--- config.mk ---
export PLATFORM = asap7
export DESIGN_NAME = param_stream_sink
export DESIGN_NICKNAME = d
export VERILOG_FILES = /design/src/rtl/param_stream_sink.sv
export SDC_FILE = /design/constraint.sdc
export NUM_CORES = 1
export LEC_CHECK = 0
export ABC_AREA = 1
export BUFFER_PORTS_ARGS = -buffer_cell BUFx2_ASAP7_75t_R
export CAP_MARGIN = 25
export CORE_MARGIN = 0.75
export CORE_UTILIZATION = 30
export CORNER = TC
export CTS_BUF_LIST = BUFx8_ASAP7_75t_R
export DETAILED_ROUTE_END_ITERATION = 10
export GPL_TIMING_DRIVEN = 0
export SLEW_MARGIN = 20
export SYNTH_ARGS = -nofsm -noshare
export SYNTH_HDL_FRONTEND = slang
export SYNTH_SLANG_ARGS = --single-unit
--- constraint.sdc ---
# times in ps, capacitances in fF
create_clock -name clk -period 265 [get_ports clk]
set_input_delay 53 -clock clk [delete_from_list [all_inputs] [get_ports clk]]
set_output_delay 53 -clock clk [all_outputs]
set_load 1 [all_outputs]
--- src/rtl/param_stream_sink.sv ---
// rtl/param_stream_sink.sv - valid/ready parameter capture RAM with 2-cycle ROM read port; optional PARAM_SINK_OVERWRITE_EN
module param_stream_sink #(
   parameter int DATA_IN_PRECISION_0       = 16,
   parameter int DATA_IN_TENSOR_SIZE_DIM_0 = 32,
   parameter int DATA_IN_PARALLELISM_DIM_0 = 1,
   parameter int DATA_IN_PARALLELISM_DIM_1 = 1,
   parameter int IN_DEPTH                  = DATA_IN_TENSOR_SIZE_DIM_0 / DATA_IN_PARALLELISM_DIM_0,
   parameter int ADDR_WIDTH                = $clog2(IN_DEPTH) + 1
) (
   input  logic                                 clk,
   input  logic                                 rst,
   input  logic [DATA_IN_PRECISION_0-1:0]       data_in [DATA_IN_PARALLELISM_DIM_0*DATA_IN_PARALLELISM_DIM_1],
   input  logic                                 data_in_valid,
   output logic                                 data_in_ready,
   input  logic                                 clear,
   output logic                                 done,
   output logic [ADDR_WIDTH-1:0]                beat_count,
   input  logic [ADDR_WIDTH-1:0]                address0,
   input  logic                                 ce0,
   output logic [DATA_IN_PRECISION_0*DATA_IN_PARALLELISM_DIM_0*DATA_IN_PARALLELISM_DIM_1-1:0] q0,
   output logic                                 overflow
);

   localparam int P     = DATA_IN_PRECISION_0;
   localparam int LANES = DATA_IN_PARALLELISM_DIM_0 * DATA_IN_PARALLELISM_DIM_1;
   localparam int W     = P * LANES;
   localparam int IDX_W = (IN_DEPTH > 1) ? $clog2(IN_DEPTH) : 1;

   typedef enum logic [0:0] {S_FILL = 1'b0, S_FULL = 1'b1} state_t;

   state_t                r_state;
   state_t                w_state_nxt;
   logic [IDX_W-1:0]      r_wr_ptr;
   logic [ADDR_WIDTH-1:0] r_beat_count;
   logic                  r_done;
   logic [W-1:0]          r_ram [IN_DEPTH];
   logic [W-1:0]          r_stage0;
   logic [W-1:0]          r_stage1;
   logic [W-1:0]          w_word;
   logic [W-1:0]          w_rd_word;
   logic [IDX_W-1:0]      w_rd_idx;
   logic                  w_ready;
   logic                  w_accept;
   logic                  w_last;

   // Pack lanes: lane j lands at bits [P*j +: P]
   always_comb begin
      w_word = '0;
      for (int j = 0; j < LANES; j++) begin
         w_word[P*j +: P] = data_in[j];
      end
   end

   // Ready per state; clear always blocks the same-cycle beat
   always_comb begin
      w_ready = 1'b0;
      case (r_state)
         S_FILL: w_ready = !clear;
`ifdef PARAM_SINK_OVERWRITE_EN
         S_FULL: w_ready = !clear;
`else
         S_FULL: w_ready = 1'b0;
`endif
         default: w_ready = 1'b0;
      endcase
   end

   assign w_accept = data_in_valid && w_ready;
   assign w_last   = (r_wr_ptr == IDX_W'(IN_DEPTH - 1));

   // Next state: the last word of a fill moves to FULL, clear returns to FILL
   always_comb begin
      w_state_nxt = r_state;
      if (clear) begin
         w_state_nxt = S_FILL;
      end else if (r_state == S_FILL && w_accept && w_last) begin
         w_state_nxt = S_FULL;
      end
   end

   // State register
   always_ff @(posedge clk or negedge rst) begin
      if (!rst) r_state <= S_FILL;
      else      r_state <= w_state_nxt;
   end

   // Write pointer, beat count and done bookkeeping
   always_ff @(posedge clk or negedge rst) begin
      if (!rst) begin
         r_wr_ptr     <= '0;
         r_beat_count <= '0;
         r_done       <= 1'b0;
      end else if (clear) begin
         r_wr_ptr     <= '0;
         r_beat_count <= '0;
         r_done       <= 1'b0;
      end else if (w_accept) begin
         r_wr_ptr <= w_last ? '0 : r_wr_ptr + 1'b1;
         if (r_beat_count != ADDR_WIDTH'(IN_DEPTH)) r_beat_count <= r_beat_count + 1'b1;
         if (w_last) r_done <= 1'b1;
      end
   end

`ifdef PARAM_SINK_OVERWRITE_EN
   logic r_overflow;

   // Sticky flag for any beat that overwrites a completed capture
   always_ff @(posedge clk or negedge rst) begin
      if (!rst)                                r_overflow <= 1'b0;
      else if (clear)                          r_overflow <= 1'b0;
      else if (w_accept && r_state == S_FULL)  r_overflow <= 1'b1;
   end

   assign overflow = r_overflow;
`else
   assign overflow = 1'b0;
`endif

   // Capture RAM write; contents survive reset and clear
   always_ff @(posedge clk) begin
      if (w_accept) r_ram[r_wr_ptr] <= w_word;
   end

   assign w_rd_idx  = address0[IDX_W-1:0];
   assign w_rd_word = (address0 < ADDR_WIDTH'(IN_DEPTH)) ? r_ram[w_rd_idx] : '0;

   // Two-stage read pipeline; old RAM word is seen on a same-address write
   always_ff @(posedge clk or negedge rst) begin
      if (!rst) begin
         r_stage0 <= '0;
         r_stage1 <= '0;
      end else if (ce0) begin
         r_stage0 <= w_rd_word;
         r_stage1 <= r_stage0;
      end
   end

   assign data_in_ready = w_ready;
   assign done          = r_done;
   assign beat_count    = r_beat_count;
   assign q0            = r_stage1;

endmodule

==> metrics, run 1 <==
status finished with violations; failing checks negative setup slack; flops & latches, synth 556; M3 routed WL between 6000 and 7000 µm; largest net degree at the start of global routing 45; Initial DRC Count 470; Critical Path RT about 340 ps; n_diodes 0; CTS tree built; IO Pins 52; total global routing overflow 0; CP Capture Type flop; Worst Skew 9.200 ps; Via density between 7 and 8; DR pass1 iterations 6; # setup viols final slightly above 500; Synth area leaders DFFHQNx1 37%, NAND2x1 13%, OA21x2 11%, OAI21x1 6.2%, AOI21x1 6.1%; Die H approximately 38 µm; Post-Synthesis Cells between 3000 and 4000; cell taking the most area after synthesis DFFHQNx1; number of global-route vias before repair around 24000; worst slew pin tran around 210 ps; Layout Cells excl Fill around 3800; core area between 1000 and 1500 µm²; r2r setup slk -34 ps; Seq/Total Area, Yosys about two fifths; Max transition margin between 30 and 40%; share of cells above drive strength 1 between 30% and 40%; Max Buffers Root-to-Sink 3; mapped cell area 405.1 µm²; RR Startpoint r_state; TritonCTS Sinks between 500 and 600; via count 29630; DRT M2 WL ~5000 µm; Final Cycle Share 112.9%; hold crit path type input pin to flop; Die Width ~38 µm; worst skew pair latency 97 ps; Final Hold Viols 0; # DRC 0; LEAKAGE roughly 0.47 µW; wire length on M4 1390 µm; Critical Path AT ~380 ps; routed wire length between 10000 and 15000 µm; Core Util, Final between 30% and 40%; area delta synth->final 14.56%; CTS clk-pin slew, worst paths 15 ps; RePlAce Congestion around 0.61; r2r endpoint r_ram[8][8]; gr usage total between 10 and 15%; RSZ-0062 raised after global routing yes; Synth top area share 36.85%; root buffer cell BUFx8; final critical-path required period between 200 and 300 ps; Register-to-Register Path Depth 9; Distinct cells, synth 37; Hold Path End r_ram[5][1]; Total Nets Final about 3400; # rows 135; PortBufs 35; area of the die between 1000 and 1500 µm²; Max H-tree Level 3; Max VDD drop 4326 µV; Post-DRT Antenna Nets 0; Slew Viols, Final 0; Pwr per Cell Area 11860 nW/µm²; HPWL after DPL 9040 µm; TritonCTS Buffers 71; ys flop type DFFHQNx1; CP max FO 8; DP Area ~420 µm²; syn_area_per_cell approximately 0.13 µm²; crit path kind flop to flop; first-pass GRT wire length 17320 µm; final setup margin -34.12 ps; Max-Cap Viols 0; WHS Path Cells 2; post-route cell area roughly 460 µm²; yosys warns 1; Peak Freq between 3 and 4 GHz; routed len/inst 3.368 µm; placed insts between 3000 and 4000; asr flop ratio synth roughly 8%; hold path startpoint data_in[1]; startpoint types flop; Initial Util 30.27%
==> kinds of logic after synthesis <==
family | after synthesis | synth area share [%]
other cells | 2 | 0.02159
flops | 556 | 40.97
compound gates | 1109 | 29.44
buf+inv | 508 | 8.475
simple gates | 952 | 21.06
xor+xnor | 1 | 0.03959
==> timing repair <==
item	in CTS	in global routing
hold buffers	14	0
resized for setup	178	171
hold endpoints to repair	78	0
setup buffers	48	22
pin swaps	21	19
cloned	30	26
setup endpoints to repair	519	518
==> synthesized netlist by cell type, types with 4 or more instances <==
| cell | n |
|---|---|
| BUFx12f | 5 |
| BUFx3 | 65 |
| NAND2x1 | 614 |
| DFFHQNx1 | 512 |
| BUFx4 | 12 |
| AO21x1 | 177 |
| DFFASRHQNx1 | 44 |
| OA21x2 | 421 |
| AOI221x1 | 20 |
| BUFx2 | 149 |
| NOR3x1 | 8 |
| AND2x2 | 11 |
| NAND2x2 | 19 |
| OAI21x1 | 214 |
| NOR2x1 | 274 |
| AO21x2 | 57 |
| AOI211x1 | 4 |
| BUFx6f | 28 |
| AOI21x1 | 212 |
| INVx1 | 241 |
| AND3x1 | 17 |
| INVx2 | 4 |
==> sequential cells by signal, summed over array words and instances, names as in the netlist <==
register    count
beat_count      6
q0             16
r_ram         512
r_stage0       16
r_state         1
r_wr_ptr        5
==> per-layer routing <==
metal	share of wire, %	GRT usage [%]	up-vias
M5	2.3	1.891	6
M4	11	3.019	200
M1	-	-	10640
M6	0.039	0	0
M7	0	0	-
M2	40	24.81	17060
M3	47	19.78	1714
==> how the worst max path moves through the flow <==
stage	startpoint	end	slack (ps)	depth (start not counted)
3_3_place_gp	address0[0]	r_stage0[5]	-87	10
4_1_cts	r_state	r_ram[26][9]	-33	9
3_5_place_dp	address0[0]	r_stage0[4]	-88	11
5_1_grt	r_state	r_ram[12][10]	-43	10
2_1_floorplan	r_state	r_ram[1][6]	-6	10
6_report	r_state	r_ram[8][8]	-34	9
==> area by class of cell <==
cell class | instances | area [µm²]
Fill cell | 6298 | 874.3
Timing Repair Buffer | 173 | 17.48
Inverter | 247 | 10.96
Buffer | 261 | 27.88
Multi-Input combinational cell | 2062 | 213.0
Clock inverter | 32 | 1.662
Tap cell | 338 | 9.856
Sequential cell | 556 | 166.0
Tie cell | 45 | 1.968
Clock buffer | 88 | 15.40
==> through the flow <==
step	total power [µW]	worst slack, ps	hold WS [ps]	setup TNS (ps)
after detailed placement	3445	-87.74	64.33	-21884
after global routing	5624	-42.91	1.196	-15966
after global placement	3443	-87.38	63.65	-22207
after floorplan	3278	-5.814	31.84	-545.0
after CTS	5484	-32.78	0.05157	-10277
final	5505	-34.12	8.881	-11609
==> cell usage in the layout, fill, tap and decap left out, types with 2 or more instances in the layout <==
master	synthesis	routed
NAND2x1	614	507
AND3x2	1	6
AO32x1	2	2
BUFx12f	5	10
AND2x2	11	11
BUFx2	149	169
AOI211x1	4	4
AOI21x1	212	212
OA21x2	421	421
NAND2x2	19	126
NOR2x2	2	28
OR3x1	2	2
BUFx3	65	100
OAI22x1	2	2
BUFx8	0	88
AO21x2	57	57
AOI221x1	20	20
BUFx6f	28	129
INVx2	4	10
AND3x4	0	3
TIEHIx1	1	44
DFFHQNx1	512	512
BUFx4	12	12
OAI21x1	214	214
NOR3x1	8	8
NOR2x1	274	248
AND2x6	1	2
AND3x1	17	9
INVx3	1	6
INVx1	241	261
AO21x1	177	177
DFFASRHQNx1	44	44
BUFx4f	1	13
==> critical path: stages, from the launching register on <==
cell and delay, ps:
DFFASRHQNx1 65, INVx4 12, NOR2x2 16, NAND2x2 19, NOR2x2 17, AND2x6 40
NAND2x2 31, BUFx6f 33, NAND2x1 13, OA21x2 23
==> power breakdown <==
| group | internal (µW) | switching (µW) |
|---|---|---|
| Sequential | 2580 | 75.4 |
| Clock | 1150 | 945 |
| Combinational | 285 | 469 |
| Total | 4020 | 1490 |
No activity file was read; power rests on OpenSTA's default activity.
==> inputs of run 2 (changes only) <==
--- a/config.mk
+++ b/config.mk
@@ -14,6 +14,7 @@
 export CTS_BUF_LIST = BUFx8_ASAP7_75t_R
 export DETAILED_ROUTE_END_ITERATION = 10
 export GPL_TIMING_DRIVEN = 0
+export PLACE_DENSITY_LB_ADDON = 0.15
 export SLEW_MARGIN = 20
 export SYNTH_ARGS = -nofsm -noshare
 export SYNTH_HDL_FRONTEND = slang
==> run 2 against run 1 <==
Against the previous run:
- global-route usage rose by 1.4 points
- core utilization rose by 0.95 points
- clock skew down 2.8 ps
- hold slack better by 3.6 ps
- the run still ends with negative setup slack unresolved
- clock power grew 4%
- combinational power is 2% higher
- highest routed layer unchanged
- largest power group unchanged
- first-iteration DRC count is 22% lower
- flip-flop and latch count did not move
- maximum frequency decreased by 2.2%
==> metrics, run 2 (synthesized netlist as in run 1, its figures left out) <==
M4 usage 3.299% (+0.28 points); via count 30000 (+1.3%); final setup margin -40.88 ps (-6.760 ps); M2 Track Usage GR 28.81% (+4.0 points); commonest non-fill, non-tap cell in the layout DFFHQNx1; setup TNS -14102 ps (-2493 ps); Max transition margin 32.01% (-2.1 points); DR pass1 iterations 5 (-1); Max VDD drop 3330 µV (-23%); LEAKAGE 0.4961 µW (+6.2%); post-route cell area 476.9 µm² (+2.7%); RSZ-0062 raised after global routing yes; WHS Path Cells 4 (+2); most frequent cells in the layout 512 x DFFHQNx1, 468 x NAND2x1, 421 x OA21x2, 271 x INVx1, 218 x NOR2x1; TritonCTS Sinks 556 (unchanged); Die H 38.25 µm (unchanged); worst skew pair latency 98 ps (about the same); Post-DRT Antenna Nets 0 (unchanged); total global routing overflow 0 (unchanged); CP max FO 8 (unchanged); share of cells above drive strength 1 37.23% (+2.7 points); placed insts 3544 (unchanged); Die Width 38.25 µm (unchanged); GR Util M3 22.36% (+2.6 points); # rows 135 (unchanged); area delta synth->final 17.71%; Final Hold Viols 0 (unchanged); Slew Viols, Final 0 (unchanged); RR Startpoint r_state; Via density 7.778 (-0.18%); Hold Path End r_ram[1][15]; Total Nets Final 3492 (+1.4%); HPWL after DPL 10100 µm (+12%); Register-to-Register Path Depth 9 (unchanged); root buffer cell BUFx8; Initial DRC Count 366 (-22%); r2r setup slk -41 ps (-7 ps); PortBufs 35 (unchanged); DP Area 422.5 µm² (unchanged); Peak Freq 3.269 GHz (-2.2%); TritonCTS Buffers 73 (+2.8%); routed wire length 14510 µm (+13%); final hold slack 12.50 ps (+3.619 ps); routed len/inst 3.762 µm (+12%); startpoint types flop; Initial Util 30.27% (unchanged); hold crit path type input pin to flop; CTS clk-pin slew, worst paths 15 ps (about the same); hold path startpoint data_in[15]; gr usage total 11.51% (+1.4 points); r2r endpoint r_ram[2][7]; register name with the most flops r_ram; # DRC 0 (unchanged); Critical Path RT 355 ps (+11 ps); failing checks negative setup slack; Max H-tree Level 3 (unchanged); largest net degree at the start of global routing 43 (-4.4%); Layout Cells excl Fill 3857 (+1.4%); IO Pins 52 (unchanged); final critical-path required period 305.9 ps (+6.760 ps); Largest register FFs 512 (unchanged); area of the die 1463 µm² (unchanged); Worst Skew 6.417 ps (-2.784 ps); Final Cycle Share 115.4% (+2.6 points); status finished with violations; number of global-route vias before repair 24660 (+0.96%); CTS tree built; crit path kind flop to flop; # setup viols final 532 (+3.7%); Critical Path AT 396 ps (+18 ps); n_diodes 0 (unchanged); RePlAce Congestion 0.5888 (-3.5%); Top Usage Layer GRT M2; Max Buffers Root-to-Sink 3 (unchanged); worst slew pin tran 217.6 ps (+6.667 ps); core area 1338 µm² (unchanged); Pwr per Cell Area 11750 nW/µm² (-0.91%); Max-Cap Viols 0 (unchanged); CP Capture Type flop; first-pass GRT wire length 19110 µm (+10%)
-- run 2: cell count changes in the layout (fill, tap and decap cells not counted), moves of 12 or more --
cell,delta
BUFx6f,+24
NOR2x2,+30
NAND2x1,-39
NOR2x1,-30
BUFx12f,+12
NAND2x2,+39
-- run 2: worst max path at each step --
| stage | slack (ps) | cells past startpoint | start | end |
|---|---|---|---|---|
| final | -41 | 9 | r_state | r_ram[2][7] |
| after CTS | -38 | 9 | r_state | r_ram[8][2] |
| after global routing | -49 | 11 | r_state | r_ram[25][1] |
| after global placement | -100 | 10 | address0[0] | r_stage0[2] |
| after floorplan | -6 | 10 | r_state | r_ram[1][6] |
| after detailed placement | -102 | 10 | address0[0] | r_stage0[2] |
-- run 2: area by class of cell --
cell class	count	area [µm²]
multi-input combinational	2062	217.3
timing repair buffer	223	24.68
sequential	556	166.0
tie	45	1.968
inverter	247	10.96
fill	6627	861.6
clock buffer	93	16.27
clock inverter	36	1.677
tap	338	9.856
buffer	257	28.20
-- run 2: power by group --
part / switching, µW / leakage [µW] / total [µW] / internal, µW
clock: 965 / 0.0233 / 2170 / 1210
combinational: 487 / 0.356 / 771 / 284
sequential: 76.7 / 0.117 / 2660 / 2580
total: 1530 / 0.496 / 5600 / 4080
-- run 2: routing by layer --
layer	vias to the layer above	wire (µm)
M1	10740	-
M2	17660	6316
M3	1392	6842
M4	204	1098
M5	2	250
M6	0	3
M7	-	0
-- run 2: worst max-delay path, cell delays in order, from the launching register on --
cell and delay (ps):
DFFASRHQNx1 67, INVx4 15, NOR2x2 15, NAND2x2 23, NOR2x2 17, AND2x6 39
NAND2x2 42, BUFx6f 32, NOR2x1 12, AO21x1 26
-- run 2: stage by stage --
stage / worst slack, ps / total power, µW / utilization (%)
after floorplan: -5.814 / 3278 / -
after global placement: -100.2 / 3466 / 31.57
after detailed placement: -101.8 / 3466 / 31.57
after CTS: -38.26 / 5604 / 34.44
after global routing: -49.07 / 5745 / 35.63
final: -40.88 / 5605 / 35.63
-- run 2: what timing repair did --
action,CTS,global route
resized for setup,251,275
endpoints found under the setup margin,523,533
pin swaps,25,18
endpoints found under the hold margin,124,0
hold buffers,22,0
cloned,50,27
setup buffers,69,27
==> inputs of run 3 (changes only) <==
--- a/config.mk
+++ b/config.mk
@@ -9,13 +9,13 @@
 export BUFFER_PORTS_ARGS = -buffer_cell BUFx2_ASAP7_75t_R
 export CAP_MARGIN = 25
 export CORE_MARGIN = 0.75
-export CORE_UTILIZATION = 30
+export CORE_UTILIZATION = 35
 export CORNER = TC
 export CTS_BUF_LIST = BUFx8_ASAP7_75t_R
 export DETAILED_ROUTE_END_ITERATION = 10
 export GPL_TIMING_DRIVEN = 0
 export PLACE_DENSITY_LB_ADDON = 0.15
-export SLEW_MARGIN = 20
+export SETUP_SLACK_MARGIN = 50.0
 export SYNTH_ARGS = -nofsm -noshare
 export SYNTH_HDL_FRONTEND = slang
 export SYNTH_SLANG_ARGS = --single-unit
==> run 3 against run 2 <==
Against the previous run:
- die area is 14% lower
- via count shrank 1.2%
- clock skew increased by 0.97 ps
- flip-flop and latch count did not move
- largest cell class unchanged
- clock power is essentially flat
- clock-buffer cell count stayed put
- the run still ends with negative setup slack unresolved
- largest power group unchanged
- final cell count fell by 1.2%
- global-route usage increased by 1.3 points
- hold slack worse by 3.3 ps
==> metrics, run 3 (synthesized netlist as in run 1, its figures left out) <==
status finished with violations; failing checks negative setup slack; via count 29630 (-1.2%); IO Pins 52 (unchanged); PortBufs 35 (unchanged); Fill cells 5549 (-16%); slowest stage delay, CP 67 ps (about the same); RSZ-0062 raised after global routing yes; Max-Cap Viols 0 (unchanged); Post-DRT Antenna Nets 0 (unchanged); final setup margin -40.15 ps (+0.7335 ps); Largest register FFs 512 (unchanged); area delta synth->final 18.71%; Max H-tree Level 3 (unchanged); hold crit path type input pin to async pin; Die Width 35.52 µm (-7.1%); crit path kind flop to flop; final hold slack 9.192 ps (-3.309 ps); Worst Skew 7.391 ps (+0.9741 ps); total global routing overflow 0 (unchanged); Crit-path slowest cell DFFASRHQNx1; Total Nets Final 3468 (-0.69%); final critical-path required period 305.1 ps (-0.7335 ps); setup TNS -12689 ps (+1413 ps); area of the die 1262 µm² (-14%); # setup viols final 520 (-2.3%); number of global-route vias before repair 25930 (+5.1%); startpoint types flop; HPWL after DPL 9718 µm (-3.7%); CTS tree built; commonest non-fill, non-tap cell in the layout DFFHQNx1; CP max FO 8 (unchanged); # DRC 0 (unchanged); Max transition margin 36.61% (+4.6 points); register name with the most flops r_ram; Critical Path RT 355 ps (about the same); Via density 7.780 (about the same); Slew Viols, Final 0 (unchanged); Final Hold Viols 0 (unchanged); root buffer cell BUFx8; routed len/inst 3.594 µm (-4.5%); first-pass GRT wire length 18550 µm (-2.9%); post-route cell area 481.0 µm² (+0.86%); worst skew pair latency 98 ps (about the same); CP Capture Type flop; core area 1146 µm² (-14%); gr usage total 12.78% (+1.3 points); Max VDD drop 3551 µV (+6.6%); largest net degree at the start of global routing 45 (+4.7%); Pwr Total 5624 µW (+0.34%); Critical Path AT 395 ps (about the same); routed wire length 13690 µm (-5.7%); Die H 35.52 µm (-7.1%); TritonCTS Sinks 556 (unchanged); Max Buffers Root-to-Sink 3 (unchanged); share of cells above drive strength 1 37.24% (about the same); LEAKAGE 0.5062 µW (+2.0%); Pwr per Cell Area 11690 nW/µm² (-0.51%); Post-Place Setup Slack -64.80 ps (+37.00 ps); RePlAce Congestion 0.6397 (+8.6%); worst slew pin tran 202.8 ps (-14.72 ps); Initial Util 35.34% (+5.1 points); DP Area 425.6 µm² (+0.74%); # rows 125 (-7.4%); TritonCTS Buffers 71 (-2.7%); Initial DRC Count 414 (+13%); n_diodes 0 (unchanged); CP cell instances INVx4 > NOR2x2 > NAND2x2 > NOR2x2 > AND2x6 > NAND2x2 > BUFx6f > NOR2x1 > AO21x1; CTS clk-pin slew, worst paths 16 ps (about the same); most frequent cells in the layout 512 x DFFHQNx1, 450 x NAND2x1, 421 x OA21x2, 263 x INVx1, 229 x NOR2x1; Final Cycle Share 115.1% (-0.28 points); Peak Freq 3.277 GHz (+0.24%); DR pass1 iterations 5 (unchanged)
==> run 3: cell count changes in the layout (fill, tap and decap cells not counted), moves of 5 or more <==
cell,delta
BUFx12f,+30
BUFx2,-32
INVx1,-8
BUFx3,-24
INVx4,+6
NAND2x1,-18
BUFx4f,+5
NOR2x2,-11
BUFx4,-6
NAND2x2,+18
BUFx6f,+5
NOR2x1,+11
==> run 3: final timing paths <==
check / cells past startpoint / endpoint / from / slack, ps
worst max-delay path: 9 / r_ram[22][11] / r_state / -40
worst min-delay path: 2 / q0[3] / rst / 9
worst max register to register: 9 / r_ram[22][11] / r_state / -40
worst min register to register: 1 / beat_count[2] / beat_count[2] / 65
max in group asynchronous: 2 / r_wr_ptr[2] / rst / 209
min in group clk: 4 / r_ram[2][0] / data_in[0] / 10
==> run 3: worst max-delay path: cells and delay by family (launching register included) <==
family	cells	cell delay, ps
and+or+nand+nor	6	144
buffers and inverters	2	45
AOI/OAI and AO/OA	1	28
DFF	1	67
==> run 3: per-layer routing <==
layer | vias up | global-route usage [%] | routed length, µm | part of all wire [%]
M2 | 17000 | 30.38 | 5554 | 41
M6 | 2 | 0.1088 | 12 | 0.088
M4 | 220 | 4.263 | 1320 | 9.6
M1 | 10700 | - | - | -
M3 | 1710 | 25.28 | 6501 | 47
M7 | - | 0.07890 | 10 | 0.073
M5 | 4 | 2.165 | 289 | 2.1
==> run 3: final cells by class <==
type                       count  area [µm²]  share of cell area [%]
multi-input combinational   2062       217.6                   45.24
sequential                   556       166.0                   34.51
buffer                       261       34.57                   7.187
timing repair buffer         197       22.45                   4.668
clock buffer                  93       16.27                   3.383
inverter                     247       11.12                   2.313
tap                          313       9.127                   1.898
tie                           45       1.968                  0.4092
clock inverter                35       1.881                  0.3911
==> run 3: metrics by stage <==
stage | instances | utilization (%)
global placement | 3519 | 37.13
global route | 3809 | 41.96
finish | 3809 | 41.96
floorplan | 3171 | -
CTS | 3783 | 40.75
detailed placement | 3519 | 37.13
==> run 3: what timing repair did <==
item | 4_1_cts | 5_1_grt
resized for setup | 314 | 219
setup buffers | 63 | 13
pin swaps | 26 | 14
setup endpoints to repair | 555 | 562
gates cloned | 57 | 13
endpoints found under the hold margin | 100 | 0
hold buffers | 16 | 0
==> run 3: power breakdown <==
group	internal, µW	total (µW)	switching (µW)	leakage, µW
registers	2580	2660	76.5	0.117
logic	305	787	482	0.365
clock network	1210	2180	964	0.0237
total	4100	5620	1520	0.506
